===== src/rtl/led_breathe.sv =====
// Breathing-LED stage: ramps a PWM duty up/hold/down/hold, one step per tick transition.
// Optional LED_BREATHE_GAMMA_EN squares the duty before it reaches the PWM comparator.
module led_breathe #(
    parameter int PWM_WIDTH  = 8,
    parameter int STEP       = 1,
    parameter int HOLD_STEPS = 4
) (
    input  logic                 clk,
    input  logic                 rst,
    input  logic                 enable,
    input  logic                 tick,
    output logic                 led,
    output logic [PWM_WIDTH-1:0] duty,
    output logic [2:0]           state,
    output logic                 period_done
);

    localparam logic [2:0] S_IDLE      = 3'd0;
    localparam logic [2:0] S_RAMP_UP   = 3'd1;
    localparam logic [2:0] S_HOLD_HIGH = 3'd2;
    localparam logic [2:0] S_RAMP_DOWN = 3'd3;
    localparam logic [2:0] S_HOLD_LOW  = 3'd4;

    localparam logic [PWM_WIDTH:0] STEP_X     = (PWM_WIDTH+1)'(STEP);
    localparam logic [PWM_WIDTH:0] DUTY_MAX_X = {1'b0, {PWM_WIDTH{1'b1}}};
    localparam logic [7:0]         HOLD_LAST  = 8'(HOLD_STEPS);

    logic                 tick_q, tick_d;
    logic [2:0]           state_q, state_d;
    logic [PWM_WIDTH-1:0] duty_q, duty_d;
    logic [7:0]           hold_q, hold_d;
    logic [PWM_WIDTH-1:0] pwm_ctr_q, pwm_ctr_d;
    logic [PWM_WIDTH-1:0] active_duty_q, active_duty_d;
    logic                 led_q, led_d;

    logic                 evt;
    logic                 wrap;
    logic [PWM_WIDTH:0]   duty_sum;
    logic [PWM_WIDTH:0]   duty_diff;
    logic [7:0]           hold_inc;
    logic [PWM_WIDTH-1:0] duty_lum;

    assign evt       = (tick != tick_q);
    assign wrap      = (pwm_ctr_q == '1);
    assign duty_sum  = {1'b0, duty_q} + STEP_X;
    assign duty_diff = {1'b0, duty_q} - STEP_X;
    assign hold_inc  = hold_q + 8'd1;

`ifdef LED_BREATHE_GAMMA_EN
    logic [2*PWM_WIDTH-1:0] duty_sq;
    assign duty_sq  = {{PWM_WIDTH{1'b0}}, duty_q} * {{PWM_WIDTH{1'b0}}, duty_q};
    assign duty_lum = duty_sq[2*PWM_WIDTH-1:PWM_WIDTH];
`else
    assign duty_lum = duty_q;
`endif

    always_comb begin
        tick_d = tick;
        state_d = state_q;
        duty_d  = duty_q;
        hold_d  = hold_q;
        // enable low wins over any step event arriving in the same cycle
        if (!enable) begin
            state_d = S_IDLE;
            duty_d  = '0;
            hold_d  = '0;
        end else begin
            case (state_q)
                S_IDLE: begin
                    state_d = S_RAMP_UP;
                    duty_d  = '0;
                    hold_d  = '0;
                end
                S_RAMP_UP: begin
                    if (evt) begin
                        if (duty_sum >= DUTY_MAX_X) begin
                            duty_d  = '1;
                            state_d = S_HOLD_HIGH;
                            hold_d  = '0;
                        end else begin
                            duty_d = duty_sum[PWM_WIDTH-1:0];
                        end
                    end
                end
                S_HOLD_HIGH: begin
                    if (evt) begin
                        if (hold_inc == HOLD_LAST) begin
                            state_d = S_RAMP_DOWN;
                            hold_d  = '0;
                        end else begin
                            hold_d = hold_inc;
                        end
                    end
                end
                S_RAMP_DOWN: begin
                    if (evt) begin
                        if ({1'b0, duty_q} <= STEP_X) begin
                            duty_d  = '0;
                            state_d = S_HOLD_LOW;
                            hold_d  = '0;
                        end else begin
                            duty_d = duty_diff[PWM_WIDTH-1:0];
                        end
                    end
                end
                S_HOLD_LOW: begin
                    if (evt) begin
                        if (hold_inc == HOLD_LAST) begin
                            state_d = S_RAMP_UP;
                            hold_d  = '0;
                        end else begin
                            hold_d = hold_inc;
                        end
                    end
                end
                default: begin
                    state_d = S_IDLE;
                    duty_d  = '0;
                    hold_d  = '0;
                end
            endcase
        end
    end

    always_comb begin
        pwm_ctr_d     = enable ? pwm_ctr_q + 1'b1 : '0;
        // duty only reaches the comparator at the wrap, so a period is never cut short
        active_duty_d = !enable ? '0 : (wrap ? duty_lum : active_duty_q);
        led_d         = enable & (pwm_ctr_q < active_duty_q);
    end

    always_ff @(posedge clk or posedge rst) begin
        if (rst) begin
            tick_q        <= 1'b0;
            state_q       <= S_IDLE;
            duty_q        <= '0;
            hold_q        <= '0;
            pwm_ctr_q     <= '0;
            active_duty_q <= '0;
            led_q         <= 1'b0;
        end else begin
            tick_q        <= tick_d;
            state_q       <= state_d;
            duty_q        <= duty_d;
            hold_q        <= hold_d;
            pwm_ctr_q     <= pwm_ctr_d;
            active_duty_q <= active_duty_d;
            led_q         <= led_d;
        end
    end

    assign led         = led_q;
    assign duty        = duty_q;
    assign state       = state_q;
    assign period_done = wrap;

endmodule


===== config.mk =====
export PLATFORM = asap7
export DESIGN_NAME = led_breathe
export DESIGN_NICKNAME = d
export VERILOG_FILES = /design/src/rtl/led_breathe.sv
export SDC_FILE = /design/constraint.sdc
export NUM_CORES = 1
export LEC_CHECK = 0
export ABC_CLOCK_PERIOD_IN_PS = 670
export BUFFER_PORTS_ARGS = -buffer_cell BUFx3_ASAP7_75t_R
export CAP_MARGIN = 20
export CELL_PAD_IN_SITES_DETAIL_PLACEMENT = 0
export CELL_PAD_IN_SITES_GLOBAL_PLACEMENT = 1
export CORE_AREA = 1.5 1.5 10.1 10.3
export CORNER = TC
export CTS_BUF_LIST = BUFx16f_ASAP7_75t_R
export DETAILED_ROUTE_END_ITERATION = 16
export DIE_AREA = 0 0 11.6 11.8
export PLACE_DENSITY_LB_ADDON = 0.08
export REMOVE_ABC_BUFFERS = 1
export SKIP_LAST_GASP = 1
export SYNTH_ARGS = -nofsm -noshare
export SYNTH_HDL_FRONTEND = slang
export SYNTH_SLANG_ARGS = --single-unit

===== constraint.sdc =====
# times in ps, capacitances in fF
create_clock -name clk -period 670 [get_ports clk]
set_input_delay 33.5 -clock clk [delete_from_list [all_inputs] [get_ports clk]]
set_output_delay 33.5 -clock clk [all_outputs]
set_load 3 [all_outputs]

* Word-level counts from Yosys, hierarchy flattened
Cells that the tools add are included.
Cells by class: eq/ne operators 18, multiplexer cells 27, bitwise gates (word level) 1, reductions and logical operators 5, order comparisons 3, add/subtract/negate cells 4
Operator list (number):
- 8-bit 2-to-1 mux | 15
- 8-bit one-hot mux with 3 select lines | 2
- 3-bit 2-to-1 mux | 9
- 3-bit inequality test, second input constant | 8
- 8-bit by 1-bit adder with 8-bit output, second input constant | 2
- 3-bit one-hot mux with 5 select lines | 1
- 8-bit by 1-bit adder with 9-bit output, second input constant | 1
- 9-bit by 8-bit greater-or-equal comparator with 1-bit output, second input constant | 1
- 8-bit by 3-bit == test with 1-bit output, second input constant | 1
- 8-bit == test, second input constant | 1
- 8-bit by 1-bit less-or-equal comparator with 1-bit output, second input constant | 1
- 8-bit < comparator | 1
- 8-bit AND reduction | 1
- 8-bit by 1-bit subtractor with 8-bit output, second input constant | 1
- 3-bit by 2-bit == test with 1-bit output, second input constant | 2
- 5-bit AND reduction | 1
- 3-bit by 1-bit == test with 1-bit output, second input constant | 1
- 3-bit == test, second input constant | 1
- 3-bit zero test | 1
- 3-bit by 2-bit inequality test with 1-bit output, second input constant | 1
- 3-bit AND reduction | 1
- 2-bit by 1-bit inequality test with 1-bit output, second input constant | 1
- 2-bit inequality test, second input constant | 1
- 2-bit OR reduction | 1
- 2 further kinds | 2
Word-level totals: bits in registers 37, logic and storage cells 65, output and inout bits 13, bits of input ports 4

* Logic depth before layout (Yosys ltp)
depth after elaboration 6, mapped depth 8, mapped depth without buffers 5

* Worst setup path before layout
Ideal clock, no wire load.
path type register to register, start point register pwm_ctr_q[3], end point register active_duty_q[1], buffers on the path 2, data arrival time 277.5 ps, stages on the path, launching flop included 8, slack 372.3 ps, period minus slack after synthesis 297.7 ps, data required time 649.8 ps, path through DFFASRHQNx1 -> OR5x1 -> OR3x1 -> OR2x2 -> BUFx6f -> BUFx6f -> NAND2x1 -> OA211x2
Between the ends: longest elaborated chain between the ends 2
RTL lines:
- start, declared | RTL line 32 | logic [PWM_WIDTH-1:0] pwm_ctr_q, pwm_ctr_d;
- start signal, assigned | RTL line 146 | pwm_ctr_q <= pwm_ctr_d;
- 8-bit == test | RTL line 44 | assign wrap = (pwm_ctr_q == '1);
- 2-bit by 1-bit inequality test with 1-bit output (no source line)
- end signal, assigned | RTL line 147 | active_duty_q <= active_duty_d;
- end, declared | RTL line 33 | logic [PWM_WIDTH-1:0] active_duty_q, active_duty_d;
Every way passes these cells. A chain may end at the register's enable or synchronous reset.

* Worst setup path after layout
start point register pwm_ctr_q[3], end point output port period_done
Between the ends: longest elaborated chain between the ends 1
RTL lines:
- 8-bit == test | RTL line 44
- end, declared | RTL line 15 | output logic period_done
Every way passes these cells.

==> qor.txt <==
Setup Crit Path Kind: flip-flop to output pin
Clock Sink Count: 37
final setup fails: 0
Final Net Count: 302
DR iter-0 viols: 127
pre-CTS setup slack: 343 ps
Remaining Overflow, GRT: 0
Layout fillers: 410
Worst Reg-to-Reg Cells: 5
Synth Flop Type: DFFASRHQNx1
sequential share of the synthesized area: 39.2%
Yosys top cell area share: 39.2%
synth top area cells: DFFASRHQNx1 (39%), AND3x1 (4.6%), NAND2x1 (4.4%), OA211x2 (3.9%), OAI21x1 (3.6%)
# rows: 32
final period utilization: 52.4%
Seq cells post-synth: 37
Worst Setup Start Kind: flip-flop
Vias/cell: 6.90
highest metal used: M5
outcome: completed
die height: 11.8 um
synthesis-to-finish area growth: 14.1%
CTS Buffer Depth: 2
Clock Skews: 2.83 ps
core box area: 74.2 um^2
Slew HR: 63.0%
min-delay src: tick
synth cell count leaders: DFFASRHQNx1 (37), INVx1 (28), AND3x1 (19), NAND2x1 (18)
ratio of cells with drive above 1 in the final layout: 25.1%
number of global-route vias before repair: 2198
maxcap violations: 0
CP Capture Type: output pin
max-slew violations: 0
Worst Hold End: tick_q
Worst Tran Pin Value: 118 ps
worst hold stages: 2
ANT cells: 0
I/O pins: 17
RR Endpoint: state[0]
cell taking the most area after synthesis: DFFASRHQNx1
Area after DPL: 38.9 um^2
Die Wd: 11.6 um
Routed WL: 650 um
final instance area: 40.8 um^2
Post-Synthesis Cell Area: 35.8 um^2
routed length on M2: 273 um
asr flop ratio synth: 100%
final hold vios: 0
Max VDD drop: 1.73 mV
Reg-to-Reg Start: state[2]
Arr. time, crit path: 318 ps
M3 wire len: 319 um
Fmax achieved: 2850 MHz
setup ws final: 319 ps
M4 Wirelength: 39 um
Worst-path clk slew: 11 ps
Die Area: 137 um^2
static leakage: 31.4 nW
total track usage: 5.95%
hpwl dp: 469 um
reg2reg setup slack: 347 ps
root buffer cell: BUFx16f
count of cell types in the netlist: 41
CTS tree: built
drt first pass iters: 3
gpl congestion: 0.515
Clock Latency Late Sink: 40 ps
clock buffer count from CTS: 5
Synth Instances: 254
Final ANT Viol Nets: 0
unrepaired setup endpoints after global routing: false
largest net degree at the start of global routing: 38
most frequent cell after synthesis: DFFASRHQNx1
mean post-synth cell area: 0.141 um^2
first-pass GRT wire length: 1.07 mm
I/O Buffers: 16
H-tree levels: 2
Post-route DRC: 0
CP Max Fanout: 16
setup TNS: 0 ps
Routed WL per cell: 1.79 um
HP Class: input pin to flip-flop
synth warn: 1
post-route minimum period: 351 ps
via count: 2505
worst path required time: 637 ps
pwr dens: 5860 nW/um^2
Initial Utilization: 48.2%
-- worst max path at each step --
stage                      start     endpoint  slack (ps)  cells past startpoint
floorplan               state[2]    hold_q[6]         367                      5
global placement        state[2]    hold_q[6]         348                      5
detailed placement      state[2]    hold_q[6]         343                      5
CTS                 pwm_ctr_q[3]  period_done         318                      5
global route        pwm_ctr_q[3]  period_done         307                      5
finish              pwm_ctr_q[3]  period_done         319                      5
-- repair_timing --
item                                   4_1_cts  5_1_grt
endpoints found under the hold margin        1        0
gates resized for setup                      0        0
setup buffers                                0        0
hold buffers                                 1        0
-- cell usage in the layout (no fill, tap or decap), types with 3 or more instances in the layout --
master       count
AND2x2           5
AND3x1          19
AND4x1           7
AO21x1          12
AO32x1           4
AOI21x1          5
AOI22x1          3
BUFx16f          5
BUFx3           17
DFFASRHQNx1     37
INVx1           29
INVx2            3
NAND2x1         18
NOR2x1           5
OA211x2         12
OA21x2           8
OAI21x1         11
OR2x2           10
OR3x1           11
OR4x1           10
OR5x1            6
TIEHIx1         37
XOR2x2           3
-- report_power, final --
part | internal (mW) | total (mW) | leakage (nW) | switching [mW]
clock network | 0.0525 | 0.0800 | 2.69 | 0.0275
registers | 0.0496 | 0.0639 | 5.35 | 0.0144
logic | 0.0405 | 0.0951 | 23.3 | 0.0546
-- per-layer routing --
metal	GRT usage, %	vias to the layer above
M5	1.39	0
M6	0	0
M4	1.39	14
M2	14.6	1436
M1	-	964
M3	11.6	91
M7	0	-
-- metrics by stage --
step	total power [mW]	utilization, %	instances	hold slack, ps
floorplan	0.140	-	273	23.1
global placement	0.160	52.5	354	39.4
detailed placement	0.160	52.5	354	39.7
CTS	0.240	55.0	363	12.7
global route	0.249	55.0	363	11.8
finish	0.239	55.0	363	13.2
-- flip-flops by register name, indices dropped and copies added, names as in the netlist --
name	flops
active_duty_q	8
duty	8
hold_q	8
pwm_ctr_q	8
state	3
led	1
tick_q	1
-- final cells by class --
class	instances	area, um^2	share of cell area (%)
multi-input cells	170	18.7	45.8
flip-flops and latches	37	14.0	34.4
well taps	64	1.87	4.58
tie cells	37	1.62	3.97
clock buffers	5	1.60	3.93
repair buffers	18	1.56	3.83
inverters	29	1.28	3.15
clock inverters	3	0.160	0.393
-- worst max-delay path, stage by stage (launching register included) --
cell	delay, ps
DFFASRHQNx1	73
OR5x1	65
OR3x1	45
OR2x2	53
INVx2	17
BUFx3	23
-- cell families (layout without fill, tap and decap cells) --
family                     Yosys count  after routing  synth area share, %
adders and majority gates            1              1                0.367
and+or+nand+nor                     95             95                 25.6
buffers and inverters               46             55                 8.44
other                                1             37                0.122
DFF                                 37             37                 39.2
xor gates and xnor gates             6              6                 2.73
AOI/OAI and AO/OA                   68             68                 23.5
Power figures use the tool's default switching activity.
